==> config.mk <==
export PLATFORM = ihp-sg13g2
export DESIGN_NAME = lcd_screen_arbiter_flat
export DESIGN_NICKNAME = d
export VERILOG_FILES = /design/src/rtl/lcd_screen_arbiter_if.sv /design/src/rtl/lcd_screen_arbiter.sv /design/src/flat_wrapper.sv
export SDC_FILE = /design/constraint.sdc
export NUM_CORES = 1
export LEC_CHECK = 0
export BUFFER_PORTS_ARGS = -buffer_cell sg13g2_buf_2
export CORE_ASPECT_RATIO = 1.4
export CORE_MARGIN = 25
export CORE_UTILIZATION = 40
export CTS_BUF_LIST = sg13g2_buf_16
export CTS_CLUSTER_SIZE = 6
export DETAILED_ROUTE_END_ITERATION = 8
export PLACE_DENSITY_LB_ADDON = 0.05
export RECOVER_POWER = 50
export SETUP_SLACK_MARGIN = 0.2
export SYNTH_ARGS = -nofsm -noshare
export SYNTH_HDL_FRONTEND = slang
export SYNTH_SLANG_ARGS = --single-unit
==> constraint.sdc <==
create_clock -name clk -period 1.6 [get_ports clk]
set_clock_uncertainty 0.1 [all_clocks]
set_input_delay 0.08 -clock clk [delete_from_list [all_inputs] [get_ports clk]]
set_output_delay 0.08 -clock clk [all_outputs]
set_load 0.02 [all_outputs]
==> src/rtl/lcd_screen_arbiter_if.sv <==
// lcd_screen_arbiter_if
//   Bus bundle between the message sources and the screen arbiter.
//   master : source side. It drives the background lines, the pop-up requests
//            and content, and cancel. It reads back the line buffers, active_src
//            and the done pulses.
//   slave  : arbiter side. The directions are the reverse of master.
//   Each line is 128 bits wide. Character 0 sits in bits [127:120].
interface lcd_screen_arbiter_if;
  logic [127:0] bg_line1;
  logic [127:0] bg_line2;
  logic         pop1_req;
  logic [127:0] pop1_line1;
  logic [127:0] pop1_line2;
  logic         pop2_req;
  logic [127:0] pop2_line1;
  logic [127:0] pop2_line2;
  logic         cancel;
  logic [127:0] line1_buffer;
  logic [127:0] line2_buffer;
  logic [1:0]   active_src;
  logic         pop1_done;
  logic         pop2_done;

  modport master (
    output bg_line1, bg_line2, pop1_req, pop1_line1, pop1_line2,
           pop2_req, pop2_line1, pop2_line2, cancel,
    input  line1_buffer, line2_buffer, active_src, pop1_done, pop2_done
  );

  modport slave (
    input  bg_line1, bg_line2, pop1_req, pop1_line1, pop1_line2,
           pop2_req, pop2_line1, pop2_line2, cancel,
    output line1_buffer, line2_buffer, active_src, pop1_done, pop2_done
  );
endinterface

==> src/rtl/lcd_screen_arbiter.sv <==
// lcd_screen_arbiter
//   Shares one 2x16 text LCD between three sources:
//     - source 0: the live background screen
//     - source 1: a one-shot pop-up
//     - source 2: a one-shot pop-up with higher priority than source 1
//   A pop-up's content is snapshotted on its request pulse. The pop-up is then
//   shown for DISPLAY_CYCLES clocks. After that the display falls back to the
//   next pending pop-up, or to the background if none is pending.
// Ports
//   clk, rst_n : system clock and asynchronous active-low reset
//   bus        : lcd_screen_arbiter_if.slave
//                inputs : bg_line1/2, popN_req, popN_line1/2, cancel
//                outputs: line1/2_buffer (registered), active_src, popN_done
module lcd_screen_arbiter #(
  parameter int unsigned DISPLAY_CYCLES = 50000000,
  parameter logic [7:0]  BLANK_CHAR     = 8'h20
) (
  input  logic                 clk,
  input  logic                 rst_n,
  lcd_screen_arbiter_if.slave  bus
);
  typedef enum logic [1:0] {
    S_BG   = 2'd0,
    S_POP1 = 2'd1,
    S_POP2 = 2'd2
  } state_t;

  typedef struct packed {
    logic [127:0] line1;
    logic [127:0] line2;
  } screen_t;

  localparam logic [31:0] LAST_TICK    = 32'(DISPLAY_CYCLES - 1);
  localparam screen_t     BLANK_SCREEN = {32{BLANK_CHAR}};

  state_t      state_q, state_d;
  logic [31:0] timer_q, timer_d;
  logic        pend1_q, pend1_d;
  logic        pend2_q, pend2_d;
  screen_t     slot1_q, slot1_d;
  screen_t     slot2_q, slot2_d;
  screen_t     disp_q,  disp_d;
  logic        done1_q, done1_d;
  logic        done2_q, done2_d;
  logic        retrig;

  // A request for the pop-up already on screen restarts its period.
  assign retrig = (state_q == S_POP1 && bus.pop1_req) ||
                  (state_q == S_POP2 && bus.pop2_req);

  always_comb begin
    state_d = state_q;
    timer_d = timer_q;
    pend1_d = pend1_q;
    pend2_d = pend2_q;
    slot1_d = slot1_q;
    slot2_d = slot2_q;
    done1_d = 1'b0;
    done2_d = 1'b0;

    if (bus.cancel) begin
      // Cancel wins over everything, including same-cycle requests.
      state_d = S_BG;
      pend1_d = 1'b0;
      pend2_d = 1'b0;
      timer_d = '0;
    end else begin
      if (bus.pop1_req) begin
        slot1_d = {bus.pop1_line1, bus.pop1_line2};
        pend1_d = 1'b1;
      end
      if (bus.pop2_req) begin
        slot2_d = {bus.pop2_line1, bus.pop2_line2};
        pend2_d = 1'b1;
      end

      if ((pend2_q || bus.pop2_req) && state_q != S_POP2) begin
        // Preemption. If source 1 was on screen, pend1 stays set, so source 1
        // comes back later with a fresh full period.
        state_d = S_POP2;
        timer_d = '0;
      end else if (retrig) begin
        timer_d = '0;
      end else if (state_q != S_BG && timer_q == LAST_TICK) begin
        if (state_q == S_POP1) begin
          done1_d = 1'b1;
          pend1_d = 1'b0;
        end else begin
          done2_d = 1'b1;
          pend2_d = 1'b0;
        end
        // The pending flags below already include this cycle's clear and any
        // request captured in this cycle.
        if (pend2_d)      state_d = S_POP2;
        else if (pend1_d) state_d = S_POP1;
        else              state_d = S_BG;
        timer_d = '0;
      end else if (state_q == S_BG && (pend1_q || bus.pop1_req)) begin
        state_d = S_POP1;
        timer_d = '0;
      end else if (state_q != S_BG) begin
        timer_d = timer_q + 32'd1;
      end
    end

    // The line buffers follow the current state. The background is tracked live.
    case (state_q)
      S_POP1:  disp_d = slot1_q;
      S_POP2:  disp_d = slot2_q;
      default: disp_d = {bus.bg_line1, bus.bg_line2};
    endcase
  end

  always_ff @(posedge clk or negedge rst_n) begin
    if (!rst_n) begin
      state_q <= S_BG;
      timer_q <= '0;
      pend1_q <= 1'b0;
      pend2_q <= 1'b0;
      slot1_q <= '0;
      slot2_q <= '0;
      disp_q  <= BLANK_SCREEN;
      done1_q <= 1'b0;
      done2_q <= 1'b0;
    end else begin
      state_q <= state_d;
      timer_q <= timer_d;
      pend1_q <= pend1_d;
      pend2_q <= pend2_d;
      slot1_q <= slot1_d;
      slot2_q <= slot2_d;
      disp_q  <= disp_d;
      done1_q <= done1_d;
      done2_q <= done2_d;
    end
  end

  assign bus.line1_buffer = disp_q.line1;
  assign bus.line2_buffer = disp_q.line2;
  assign bus.active_src   = state_q;
  assign bus.pop1_done    = done1_q;
  assign bus.pop2_done    = done2_q;
endmodule
==> src/flat_wrapper.sv <==
// flat-port wrapper written by rule: the top's interface ports become plain ports
module lcd_screen_arbiter_flat 
#(
  parameter int unsigned DISPLAY_CYCLES = 50000000,
  parameter logic [7:0]  BLANK_CHAR     = 8'h20
)
  (clk, rst_n, bus_bg_line1, bus_bg_line2, bus_pop1_req, bus_pop1_line1, bus_pop1_line2, bus_pop2_req, bus_pop2_line1, bus_pop2_line2, bus_cancel, bus_line1_buffer, bus_line2_buffer, bus_active_src, bus_pop1_done, bus_pop2_done);
  lcd_screen_arbiter_if bus_i ();
  input  logic clk;
  input  logic rst_n;
  input wire logic [$bits(bus_i.bg_line1)-1:0] bus_bg_line1;
  input wire logic [$bits(bus_i.bg_line2)-1:0] bus_bg_line2;
  input wire logic [$bits(bus_i.pop1_req)-1:0] bus_pop1_req;
  input wire logic [$bits(bus_i.pop1_line1)-1:0] bus_pop1_line1;
  input wire logic [$bits(bus_i.pop1_line2)-1:0] bus_pop1_line2;
  input wire logic [$bits(bus_i.pop2_req)-1:0] bus_pop2_req;
  input wire logic [$bits(bus_i.pop2_line1)-1:0] bus_pop2_line1;
  input wire logic [$bits(bus_i.pop2_line2)-1:0] bus_pop2_line2;
  input wire logic [$bits(bus_i.cancel)-1:0] bus_cancel;
  output wire logic [$bits(bus_i.line1_buffer)-1:0] bus_line1_buffer;
  output wire logic [$bits(bus_i.line2_buffer)-1:0] bus_line2_buffer;
  output wire logic [$bits(bus_i.active_src)-1:0] bus_active_src;
  output wire logic [$bits(bus_i.pop1_done)-1:0] bus_pop1_done;
  output wire logic [$bits(bus_i.pop2_done)-1:0] bus_pop2_done;
  assign bus_i.bg_line1 = bus_bg_line1;
  assign bus_i.bg_line2 = bus_bg_line2;
  assign bus_i.pop1_req = bus_pop1_req;
  assign bus_i.pop1_line1 = bus_pop1_line1;
  assign bus_i.pop1_line2 = bus_pop1_line2;
  assign bus_i.pop2_req = bus_pop2_req;
  assign bus_i.pop2_line1 = bus_pop2_line1;
  assign bus_i.pop2_line2 = bus_pop2_line2;
  assign bus_i.cancel = bus_cancel;
  assign bus_line1_buffer = bus_i.line1_buffer;
  assign bus_line2_buffer = bus_i.line2_buffer;
  assign bus_active_src = bus_i.active_src;
  assign bus_pop1_done = bus_i.pop1_done;
  assign bus_pop2_done = bus_i.pop2_done;
  lcd_screen_arbiter #(.DISPLAY_CYCLES(DISPLAY_CYCLES), .BLANK_CHAR(BLANK_CHAR)) u_core (.clk(clk), .rst_n(rst_n), .bus(bus_i));
endmodule
==> ihp-sg13g2_excerpts/config.mk <==
# Excerpt of ihp-sg13g2/config.mk
# The design's config.mk overrides what is set with ?=.
export DONT_USE_CELLS += \
sg13g2_lgcp_1 \
sg13g2_sighold \
sg13g2_slgcp_1 \
sg13g2_dfrbp_2
export IO_PLACER_V ?= Metal2
export IO_PLACER_H ?= Metal3
export MIN_ROUTING_LAYER    ?= Metal2
export MAX_ROUTING_LAYER    ?= Metal5
==> ihp-sg13g2_excerpts/tech.lef <==
# Excerpt of ihp-sg13g2/lef/sg13g2_tech.lef
LAYER Metal1
  TYPE ROUTING ;
  DIRECTION HORIZONTAL ;
  PITCH 0.42 ;
  WIDTH 0.16 ;
END Metal1
LAYER Metal2
  TYPE ROUTING ;
  DIRECTION VERTICAL ;
  PITCH 0.48 ;
  WIDTH 0.20 ;
END Metal2
LAYER Metal3
  TYPE ROUTING ;
  DIRECTION HORIZONTAL ;
  PITCH 0.42 ;
  WIDTH 0.20 ;
END Metal3
LAYER Metal4
  TYPE ROUTING ;
  DIRECTION VERTICAL ;
  PITCH 0.48 ;
  WIDTH 0.20 ;
END Metal4
LAYER Metal5
  TYPE ROUTING ;
  DIRECTION HORIZONTAL ;
  PITCH 0.42 ;
  WIDTH 0.20 ;
END Metal5
# Excerpt of ihp-sg13g2/lef/sg13g2_stdcell.lef
SITE CoreSite
  CLASS CORE ;
  SIZE 0.48 BY 3.78 ;
END CoreSite
==> ihp-sg13g2_excerpts/setRC.tcl <==
# Excerpt of ihp-sg13g2/setRC.tcl
# Resistance in kohm and capacitance in pF, per um of wire. Final timing uses extracted values instead.
set_layer_rc -layer Metal2 -resistance 2.53519E-03 -capacitance 1.69121E-04
set_layer_rc -layer Metal3 -resistance 1.54329E-03 -capacitance 1.82832E-04
set_layer_rc -layer Metal4 -resistance 6.31424E-04 -capacitance 1.66454E-04
set_layer_rc -layer Metal5 -resistance 6.84051E-04 -capacitance 8.57431E-05
set_wire_rc -signal -resistance 2.07259E-03 -capacitance 1.73072E-04
set_wire_rc -clock -resistance 2.48603E-03 -capacitance 1.44812E-04
==> ihp-sg13g2_excerpts/cells.lib <==
/* Parts of the Liberty data used for synthesis and timing (excerpt, values as in the source). It
   holds, for a selection of cell families, the type with the most total area after synthesis (run
   1). It also covers part of the worst setup path after synthesis (run 1). Delay tables are given
   for some arcs of that path. Other cells, attributes and tables are omitted. */
/* ihp-sg13g2/lib/sg13g2_stdcell_typ_1p20V_25C.lib */
library (sg13g2_stdcell_typ_1p20V_25C) {
  delay_model : table_lookup;
  capacitive_load_unit (1,pf);
  leakage_power_unit : "1pW";
  time_unit : "1ns";
  voltage_unit : "1V";
  nom_temperature : 25;
  nom_voltage : 1.2;
  operating_conditions (sg13g2_stdcell_typ_1p20V_25C) {
    process : 1;
    temperature : 25;
    voltage : 1.2;
  }
  lu_table_template (TIMING_DELAY_7x7ds1) {
    variable_1 : input_net_transition;
    variable_2 : total_output_net_capacitance;
  }
  cell (sg13g2_a21oi_1) {
    area : 9.072;
    cell_leakage_power : 114.477;
    pin (Y) {
      direction : "output";
      function : "!((A1*A2)+B1)";
    }
    pin (A1) {
      direction : "input";
      capacitance : 0.00301392;
    }
    pin (A2) {
      direction : "input";
      capacitance : 0.00304949;
    }
    pin (B1) {
      direction : "input";
      capacitance : 0.00287829;
    }
  }
  cell (sg13g2_buf_16) {
    area : 45.36;
    pin (X) {
      direction : "output";
      function : "A";
      timing () {
        related_pin : "A";
        timing_sense : positive_unate;
        timing_type : combinational;
        cell_rise (TIMING_DELAY_7x7ds1) {
          index_1 ("0.0186, 0.0966, 0.174, 0.3294, 0.6408, 1.263, 2.5074");
          index_2 ("0.001, 0.3744, 0.624, 1.0368, 1.728, 2.88, 4.8");
          values ( \
            "0.0559696, 0.129942, 0.174003, 0.246122, 0.366899, 0.567565, 0.901839", \
            "0.09361, 0.168776, 0.212744, 0.284899, 0.405533, 0.606663, 0.940961", \
            "0.118026, 0.195208, 0.238981, 0.311206, 0.431669, 0.632459, 0.966917", \
            "0.153532, 0.234971, 0.278392, 0.350112, 0.470125, 0.670778, 1.00496", \
            "0.20233, 0.294003, 0.336776, 0.408536, 0.527923, 0.72739, 1.06152", \
            "0.267844, 0.375442, 0.419163, 0.490642, 0.60992, 0.808407, 1.14129", \
            "0.357741, 0.487835, 0.534002, 0.609052, 0.728364, 0.926306, 1.25873" \
          );
        }
      }
    }
    pin (A) {
      direction : "input";
      capacitance : 0.0170499;
    }
  }
  cell (sg13g2_dfrbpq_1) {
    area : 48.9888;
    cell_leakage_power : 510.516;
    pin (Q) {
      direction : "output";
      function : "IQ";
      timing () {
        related_pin : "CLK";
        timing_sense : non_unate;
        timing_type : rising_edge;
        cell_rise (TIMING_DELAY_7x7ds1) {
          index_1 ("0.0186, 0.0966, 0.174, 0.3294, 0.6408, 1.263, 2.5074");
          index_2 ("0.001, 0.0234, 0.039, 0.0648, 0.108, 0.18, 0.3");
          values ( \
            "0.156312, 0.221556, 0.264872, 0.336742, 0.456284, 0.655461, 0.98727", \
            "0.193883, 0.259702, 0.303134, 0.374646, 0.494267, 0.693571, 1.02603", \
            "0.219552, 0.28525, 0.328671, 0.400172, 0.519756, 0.718981, 1.05283", \
            "0.258003, 0.323679, 0.367198, 0.438686, 0.558207, 0.75734, 1.0894", \
            "0.313349, 0.378983, 0.422406, 0.494019, 0.613563, 0.812697, 1.14462", \
            "0.389671, 0.455303, 0.498808, 0.570266, 0.689911, 0.889149, 1.22102", \
            "0.492522, 0.55849, 0.601935, 0.673454, 0.793027, 0.992345, 1.32417" \
          );
        }
      }
    }
    pin (CLK) {
      direction : "input";
      capacitance : 0.00276968;
    }
    pin (D) {
      direction : "input";
      capacitance : 0.00141962;
    }
    pin (RESET_B) {
      direction : "input";
      capacitance : 0.00508666;
    }
    ff (IQ,IQN) {
      clear : "RESET_B'";
      clocked_on : "CLK";
      next_state : "D";
    }
  }
  cell (sg13g2_mux2_1) {
    area : 18.144;
    cell_leakage_power : 246.339;
    pin (X) {
      direction : "output";
      function : "(!S*A0)+(S*A1)";
    }
    pin (A0) {
      direction : "input";
      capacitance : 0.00278055;
    }
    pin (A1) {
      direction : "input";
      capacitance : 0.00288461;
    }
    pin (S) {
      direction : "input";
      capacitance : 0.00505031;
    }
  }
  cell (sg13g2_o21ai_1) {
    area : 9.072;
    cell_leakage_power : 126.64;
    pin (Y) {
      direction : "output";
      function : "!((A1+A2)*B1)";
    }
    pin (A1) {
      direction : "input";
      capacitance : 0.00337155;
    }
    pin (A2) {
      direction : "input";
      capacitance : 0.0033406;
    }
    pin (B1) {
      direction : "input";
      capacitance : 0.00320963;
    }
  }
}
# Word-level counts from Yosys, hierarchy flattened
# Index checks and enable logic that the tools add are counted.
# word_totals
ff_bits,806
inputBits,773
out_inout_bits,260
elab_cells,78
# op_classes
addsub,1
eq_ne,5
mux,44
bitwise,1
n_reduce_logical,15
# op_table
operator,count
256-bit one-hot mux with 2 select lines,1
32-bit 2-to-1 mux,6
"32-bit by 1-bit adder with 32-bit output, second input constant",1
"32-bit by 26-bit equality test with 1-bit output, second input constant",1
1-bit 2-to-1 mux,31
2-bit 2-to-1 mux,6
2-bit AND reduction,3
6-bit nonzero test,1
1-bit logical AND,5
4-bit nonzero test,1
1-bit logical OR,3
"3-bit inequality test, second input constant",1
"2-bit by 1-bit equality test with 1-bit output, second input constant",1
"2-bit equality test, second input constant",1
2-bit zero test,1
"2-bit inequality test, second input constant",1
2-bit nonzero test,1
1-bit inverter,1

# Longest topological paths before layout
# Gate-level depths: netlist (run 1).
# logic_depth
depth_word,12
mapped_depth,10
mapped_depth_nobuf,5

# Worst setup path before layout (run 1)
# Ideal clock, no wire load.
# synth_path
kind,register -> register
from,register u_core.timer_q[2]
to,register u_core.timer_q[28]
setup_time_ps,119
arrival_ps,1162
required_time_ps,1381
path_slack_ps,219
stages_incl_launch_ff,9
n_path_buf,3
synth_period_minus_slack_ps,1381
path_cell_list,dfrbpq_1 > buf_16 > nand4_1 > buf_4 > nor4_2 > nand3_1 > buf_4 > or4_1 > nand3_1
# synth_between
elab_chain_len,7
word_cells_on_any_way,10
classes_between,1 x add/sub; 1 x eq/ne; 6 x mux; 2 x reduce/logical
# synth_lines
element,line_no,source
start: declaration,lcd_screen_arbiter.sv:37,"logic [31:0] timer_q, timer_d;"
start signal: assignment,lcd_screen_arbiter.sv:127,timer_q <= timer_d;
32-bit by 1-bit adder with 32-bit output,lcd_screen_arbiter.sv:102,timer_d = timer_q + 32'd1;
32-bit 2-to-1 mux,lcd_screen_arbiter.sv:101,end else if (state_q != S_BG) begin
32-bit 2-to-1 mux,lcd_screen_arbiter.sv:98,end else if (state_q == S_BG && (pend1_q || bus.pop1_req)) begin
32-bit 2-to-1 mux,lcd_screen_arbiter.sv:84,end else if (state_q != S_BG && timer_q == LAST_TICK) begin
32-bit 2-to-1 mux,lcd_screen_arbiter.sv:82,end else if (retrig) begin
32-bit 2-to-1 mux,lcd_screen_arbiter.sv:77,if ((pend2_q || bus.pop2_req) && state_q != S_POP2) begin
32-bit 2-to-1 mux,lcd_screen_arbiter.sv:61,if (bus.cancel) begin
# Several ways; a longest one is shown, not always the timed one. The select of a mux whose other input is x is not followed.
# A chain may end at the register's enable or synchronous reset.

# Use of the excerpt's cells after synthesis (run 1)
# synth_cells_by_type
cell,count,total_area_um2
dfrbpq_1,806,39485.0
mux2_1,768,13934.6
o21ai_1,269,2440.4
a21oi_1,243,2204.5
buf_16,1,45.4
other types (27),995,8556.7
total,3082,66666.5

# Slew, load and delay along the worst setup path after synthesis (run 1)
# Ideal clock, no wire load.
# synth_path_start
kind,register -> register
launch_clk_at_ns,0.0000
# synth_arcs
cell,pins,edges,in_slew_ns,load_pF,arc_delay_ns,out_arrival_ns
dfrbpq_1,CLK to Q,rise to rise,0.0000,0.0173,0.1948,0.1948
buf_16,A to X,rise to rise,0.0798,0.0173,0.0888,0.2836
nand4_1,A to Y,rise to fall,0.0213,0.0036,0.0784,0.3620
buf_4,A to X,fall to fall,0.0800,0.0256,0.1092,0.4712
nor4_2,A to Y,fall to rise,0.0361,0.0210,0.2368,0.7080
nand3_1,A to Y,rise to fall,0.2343,0.0036,0.1149,0.8229
buf_4,A to X,fall to fall,0.0893,0.0145,0.1059,0.9288
or4_1,B to X,fall to fall,0.0285,0.0029,0.1919,1.1207
nand3_1,C to Y,fall to rise,0.0418,0.0014,0.0417,1.1624
# synth_path_end
arrival_ns,1.1624
required_time_ns,1.3810
path_slack_ns,0.2186

==> qor.csv, run 1 <==
stage;metric;value;unit
placed_design;dpl.hpwl;160000;µm
pwr;ir_worst_vdd;20.8;mV
synth;synth_xor_area_share;0.392;%
worst_setup_path;critPathTopFamily;buffers and inverters;
global_routing;grt_use_total;12.1;%
timing;rsz0062_at_grt;true;
worst_setup_path;r2r_setup_slack;190;ps
die;die_y;533;µm
synth;synth_compound_area_share;7.05;%
drt;wl_metal3;104000;µm
layout;layout_commonest_cell;buf_2;
layout;nNetsFinal;6163;
cts;clk_latency;410;ps
hold_path;hp-class;input pin to flop;
worst_setup_path;slowest_delay;350;ps
worst_setup_path;cp_num_cells;6;
drt;wl;203000;µm
synth;ys_warn_count;1;
drt;vias;31100;
timing;fin_crit_sh;92.9;%
worst_setup_path;cp.arrival;1600;ps
timing;setup_viol;0;
layout;synthToLayoutAreaGrowth;49.8;%
timing;worstMarginPinSlew;339;ps
timing;setup_tns;0;ps
cts;tritoncts;built;
cts;cts.reportedPaths.clkPinSlew;20;ps
worst_setup_path;worst_setup_path_end_kind;async pin;
pwr;pwr-share-seq;49.2;%
worst_setup_path;crit_path_max_fanout;8;
drt;vias_per_cell;5.77;
timing;period_minus_slack;1490;ps
worst_setup_path;worstSetupEndpoint;u_core.slot1_q[72]$_DFFE_PN0P_;
cts;cts_max_level;5;
layout;layout_common_cells;buf_2 (900), dfrbpq_1 (797), dlygate4sd3_1 (773);
timing;drv_slew;0;
global_routing;grt_pass1_vias;33600;
worst_setup_path;critical_path_class;input pin to async pin;
global_routing;grt.overflow.total;0;
drt;drtAntennaViolNets;0;
synth;ys_ff_latch;806;
placed_design;numPortBuffers;1032;
worst_setup_path;setup.worst_path.start;rst_n;
worst_setup_path;crit_path_start_kind;input pin;
layout;drive_above_1_share;21.9;%
worst_setup_path;r2r_cells;7;
synth;synthMuxAreaShare;20.9;%
cts;clockBufferDepth;4;
timing;slew_headroom;86.5;%
synth;synth_comb_area_leader;multiplexers;
die;die_area;0.211;mm²
drt;drt_iter0_drc;1682;
timing;hold_violations;0;
global_routing;grt_pass1_wl;283000;µm
drt;avgRoutedWirePerCell;37.5;µm
pwr;pwr_density_cell;640;mW/mm²
placed_design;dp_cells;4408;
run;drv_cap;0;
synth;synthDistinctLibCells;32;
die;core;0.165;mm²
drt;dr.pass1.iters;5;
global_routing;grt_max_degree;17;
die;io_pins;1033;
cts;cts_root_buffer;buf_16;
drt;wl_metal2;93400;µm
synth;yosysSeqAreaShare;59.2;%
pwr;internal_power;52.0;mW
synth;syn-num-nets;3855;
drt;top_layer;Metal5;
pwr;p_sw_share;18.6;%
worst_setup_path;rr_startpoint;u_core.timer_q[28]$_DFFE_PN0P_;
synth;netlist_area;0.0667;mm²
placed_design;place_congestion;0.670;
timing;drv_fanout;2;
synth;synth_simple_gate_area_share;8.58;%
die;tapCellCount;0;
cts;cts_sinks;806;
synth;avgSynthCellArea;21.6;µm²
die;num_rows;127;
timing;max_freq;0.673;GHz
status;violations;fanout limit;
worst_setup_path;crit_buf_inv;6;
pwr;p_leak;5080;nW
worst_setup_path;path_common_cell;buf_1;
hold_path;hold_path_startpoint;bus_pop2_req;
status;outcome;complete, but fails checks;
drt;route.metal4.wl;4570;µm
die;die_x;395;µm
global_routing;grt_antenna_before_repair;0;
worst_setup_path;cp.required;1710;ps
pwr;p_clk_share;38.6;%
synth;syn_inst;3082;
worst_setup_path;critPathSlowestCell;dlygate4sd3_1;
pwr;p_switching;11.9;mW
cts;cts_buffers;184;
layout;instances_no_fill;5397;
pwr;comb_power_share;12.3;%
drt;drcViolationCount;0;
die;initial_utilization;40.4;%
worst_setup_path;cp_cell_sequence;dlygate4sd3_1, buf_1, buf_16, buf_1, buf_8, buf_1;
worst_setup_path;r2r-end;u_core.bus.active_src[1]$_DFFE_PN0P_;
per-layer routing:
metal	vias to the layer above	global-route usage (%)
Metal1	16000	-
Metal2	14600	25.9
Metal3	565	22.5
Metal4	4	0.293
Metal5	-	0.0374
worst register-to-register path, delay by kind of cell (launching register included):
family / cells / stage delay (ps)
buffers and inverters: 2 / 220
DFF: 1 / 210
and+or+nand+nor: 4 / 610
AOI/OAI and AO/OA: 1 / 150
kinds of logic after synthesis:
group           count (synthesis)
buf+inv                       297
compound gates                516
xor+xnor                       18
mux                           768
simple gates                  677
flops                         806
power by group through the flow:
stage	Sequential (mW)	Combinational [mW]	Clock [mW]
3_5_place_dp	31.6	6.69	0
2_1_floorplan	31.7	3.20	0
5_1_grt	31.6	8.46	25.6
3_3_place_gp	31.6	6.64	0
4_1_cts	31.4	8.01	24.7
6_report	31.4	7.85	24.6
through the flow:
step,hold slack [ps],setup slack [ps],cell area [µm²],utilization (%),power [mW]
floorplan,77.0,219,66700,-,34.9
global placement,162,145,78600,47.6,38.2
detailed placement,163,18.3,78700,47.6,38.3
CTS,16.0,141,100000,60.6,64.2
global route,18.9,56.1,99900,60.4,65.7
finish,55.2,113,99900,60.4,63.9
layout make-up:
class                      instances  area [µm²]
fill                            8046       65300
inverter                          48         261
timing repair buffer            2371       26700
multi-input combinational       1979       24700
sequential                       806       39500
antenna                            1        5.44
clock buffer                     191        8660
clock inverter                     1        10.9
flip-flops by register name, indices dropped and copies added, names as in the netlist:
name and count:
u_core.bus.active_src 2, u_core.bus.line1_buffer 128, u_core.bus.line2_buffer 128, u_core.bus.pop1_done 1, u_core.bus.pop2_done 1, u_core.pend1_q 1
u_core.pend2_q 1, u_core.slot1_q 256, u_core.slot2_q 256, u_core.timer_q 32
Yosys cell counts:
cell      instances  area (µm²)
nand3_1          52         472
nor2_1          247        1790
xnor2_1           9         131
mux2_1          768       13900
buf_16            1        45.4
and3_1            3        38.1
a21oi_1         243        2200
nor4_1            6        65.3
buf_1           157        1140
buf_8            15         354
nor3_1            9        81.6
inv_1            48         261
a221oi_1          3        43.5
xor2_1            9         131
or4_1             3        43.5
nor2b_1           3        27.2
or4_2             1        16.3
or3_1             4        50.8
dfrbpq_1        806       39500
nor2_2            2        21.8
a21oi_2           1        14.5
and2_1            4        36.3
buf_4            13         189
nor4_2            3        65.3
o21ai_1         269        2440
nand3b_1          5        63.5
and4_1            4        58.1
buf_2            63         572
nand2b_1        230        2090
or2_1             5        45.4
nand4_1          17         185
nand2_1          79         573
worst min path at each step:
stage	endpoint	slack [ps]	cells past startpoint
after floorplan	u_core.bus.active_src[0]$_DFFE_PN0P_	80	0
after global placement	u_core.pend2_q$_DFF_PN0_	160	2
after detailed placement	u_core.pend2_q$_DFF_PN0_	160	2
after CTS	u_core.slot1_q[192]$_DFFE_PN0P_	20	3
after global routing	u_core.slot1_q[192]$_DFFE_PN0P_	20	3
final	u_core.slot2_q[13]$_DFFE_PN0P_	60	5
what timing repair did:
action,in CTS,in global routing
pin swaps,5,24
hold buffers,773,0
gates resized for setup,24,67
hold endpoints to repair,776,0
setup endpoints to repair,66,132
setup buffers,6,17
Power figures use the tool's default switching activity.
==> run 2: changes to the inputs <==
==> constraint.sdc (replaced) <==
create_clock -name clk -period 1.75 [get_ports clk]
set_clock_uncertainty 0.1 [all_clocks]
set_input_delay 0.0875 -clock clk [delete_from_list [all_inputs] [get_ports clk]]
set_output_delay 0.0875 -clock clk [all_outputs]
set_load 0.02 [all_outputs]
==> run 2 against run 1 <==
The flow still finishes with violations (fanout limit). Clock power is 8.5% lower. Count of clock-buffer cells in the layout did not move. Utilization shrank 0.30 points. Flip-flop and latch count did not move. Combinational power fell by 8.2%. Power decreased by 8.5%. Setup slack gained 140 ps. First-iteration DRC count is 1.2% higher. Worst hold slack improved by 80 ps. Non-clock buffer count fell by 17. Routed wire length rose by 0.86%.
==> qor.csv, run 2 (synthesis results as in run 1) <==
stage;metric;value;unit;change
status;outcome;complete, but fails checks;;
status;violations;fanout limit;;
drt;vias;31100;;-0.27%
timing;fin_crit_sh;85.5;%;
drt;drt_iter0_drc;1702;;+1.2%
layout;layout_common_cells;buf_2 (967), dfrbpq_1 (803), dlygate4sd3_1 (771);;
global_routing;use_metal4;0.518;%;+0.23 points
placed_design;dpl.hpwl;161000;µm;+0.53%
die;num_rows;127;;unchanged
layout;reg_top3;u_core.slot1_q x256, u_core.slot2_q x256;;
worst_setup_path;critical_path_class;input pin to async pin;;
timing;slew_headroom;81.5;%;-5.0 points
cts;clk_latency;400;ps;about the same
drt;vias_per_cell;5.77;;about the same
cts;cts_root_buffer;buf_16;;
layout;utilization;60.2;%;-0.30 points
timing;drv_slew;0;;unchanged
pwr;ir_worst_vdd;14.7;mV;-29%
cts;cts.reportedPaths.clkPinSlew;20;ps;about the same
timing;hold_violations;0;;unchanged
global_routing;grt.metal2_usage;26.2;%;+0.33 points
pwr;p_leak;5120;nW;+0.64%
drt;avgRoutedWirePerCell;38.0;µm;+1.2%
die;core;0.165;mm²;unchanged
timing;holdWs;135;ps;+80.3 ps
placed_design;dp_cells;4403;;-0.11%
layout;multi_input_area;0.0246;mm²;-0.40%
global_routing;grt_antenna_before_repair;1;;+1
layout;fillers;7999;;-0.58%
layout;nNetsFinal;6146;;-0.28%
layout;instances_no_fill;5380;;-0.31%
placed_design;place_congestion;0.678;;+1.2%
global_routing;grt_busiest_layer;Metal2;;
drt;drcViolationCount;0;;unchanged
hold_path;hp-class;input pin to flop;;
timing;setup_tns;0;ps;unchanged
drt;dr.pass1.iters;5;;unchanged
die;initial_utilization;40.4;%;unchanged
cts;clockBufferDepth;4;;unchanged
cts;cts_sinks;806;;unchanged
worst_setup_path;crit_path_start_kind;input pin;;
worst_setup_path;cp.arrival;1620;ps;+20 ps
layout;regArea;0.0395;mm²;about the same
timing;drv_fanout;1;;-1
timing;period_minus_slack;1500;ps;
worst_setup_path;worst_setup_path_end_kind;async pin;;
global_routing;grt_pass1_vias;33700;;+0.065%
run;drv_cap;0;;unchanged
global_routing;grt_pass1_wl;285000;µm;+0.85%
die;io_pins;1033;;unchanged
die;die_area;0.211;mm²;unchanged
drt;drtAntennaViolNets;0;;unchanged
pwr;pwr_density_cell;588;mW/mm²;-8.1%
placed_design;numPortBuffers;1032;;unchanged
die;die_x;395;µm;unchanged
worst_setup_path;crit_path_max_fanout;8;;unchanged
die;die_y;533;µm;unchanged
layout;layout_commonest_cell;buf_2;;
timing;rsz0062_at_grt;true;;
cts;tritoncts;built;;
cts;cts_max_level;5;;unchanged
global_routing;grt_use_total;12.2;%;+0.10 points
timing;worstMarginPinSlew;464;ps;+125 ps
layout;synthToLayoutAreaGrowth;49.1;%;
placed_design;place_area;0.0784;mm²;-0.40%
drt;wl;204000;µm;+0.86%
global_routing;grt.overflow.total;0;;unchanged
global_routing;grt_max_degree;17;;unchanged
timing;setup_viol;0;;unchanged
timing;max_freq;0.668;GHz;
layout;drive_above_1_share;22.5;%;+0.55 points
die;tapCellCount;0;;unchanged
layout;finalInstanceArea;0.0994;mm²;-0.49%
worst_setup_path;cp.required;1870;ps;+160 ps
cts;cts_buffers;184;;unchanged
global_routing;grt_util_metal3;22.4;%;-0.051 points
## run 2: changes by cell type in the layout (fill, tap and decap cells not counted), moves of 4 or more
cell      delta
nor4_2       -4
dfrbpq_1     +6
buf_2       +67
dfrbpq_2     -6
buf_1       -63
nor4_1       +4
buf_8       -21
## run 2: routing by layer
| layer | wire, µm | vias up |
|---|---|---|
| Metal2 | 94700 | 14500 |
| Metal5 | 24 | - |
| Metal4 | 5580 | 7 |
| Metal3 | 104000 | 613 |
| Metal1 | - | 16000 |
## run 2: critical path, cell delays in order
cell and delay (ps):
buf_1 350, buf_1 340, buf_1 290, buf_1 280
buf_1 250
## run 2: what timing repair did
action / CTS / global route
hold buffers: 771 / 0
gates resized for setup: 12 / 22
hold endpoints to repair: 776 / 0
setup buffers: 2 / 11
setup endpoints to repair: 5 / 48
pin swaps: 1 / 8
## run 2: layout make-up
| type | instances | share of cell area, % |
|---|---|---|
| sequential | 806 | 39.7 |
| clock inverter | 1 | 0.0110 |
| inverter | 48 | 0.263 |
| multi-input combinational | 1979 | 24.8 |
| timing repair buffer | 2354 | 26.5 |
| clock buffer | 191 | 8.72 |
| antenna | 1 | 0.00548 |
## run 2: worst paths after layout
kind                                                  from                                   end  slack, ps  cells past startpoint
hold reg to reg            u_core.slot2_q[144]$_DFFE_PN0P_       u_core.slot2_q[144]$_DFFE_PN0P_        210                      1
setup reg to reg             u_core.timer_q[7]$_DFFE_PN0P_        u_core.timer_q[28]$_DFFE_PN0P_        270                      5
min in group asynchronous                            rst_n        u_core.slot2_q[54]$_DFFE_PN0P_        260                      2
hold / removal                         bus_pop1_line1[123]       u_core.slot1_q[251]$_DFFE_PN0P_        140                      3
max in group clk                              bus_pop1_req        u_core.slot1_q[80]$_DFFE_PN0P_        260                      8
setup / recovery                                     rst_n  u_core.bus.line1_buffer[3]$_DFF_PN0_        250                      5
## run 2: where the power goes
group | internal, mW | switching, mW | total, mW
Sequential | 27.8 | 0.895 | 28.7
Clock | 15.9 | 6.67 | 22.5
Combinational | 3.89 | 3.31 | 7.21
## run 2: through the flow
step / setup slack, ps / power, mW
2_1_floorplan: 369 / 31.9
3_3_place_gp: 220 / 34.9
3_5_place_dp: 187 / 34.9
4_1_cts: 194 / 58.7
5_1_grt: 143 / 60.1
6_report: 253 / 58.5
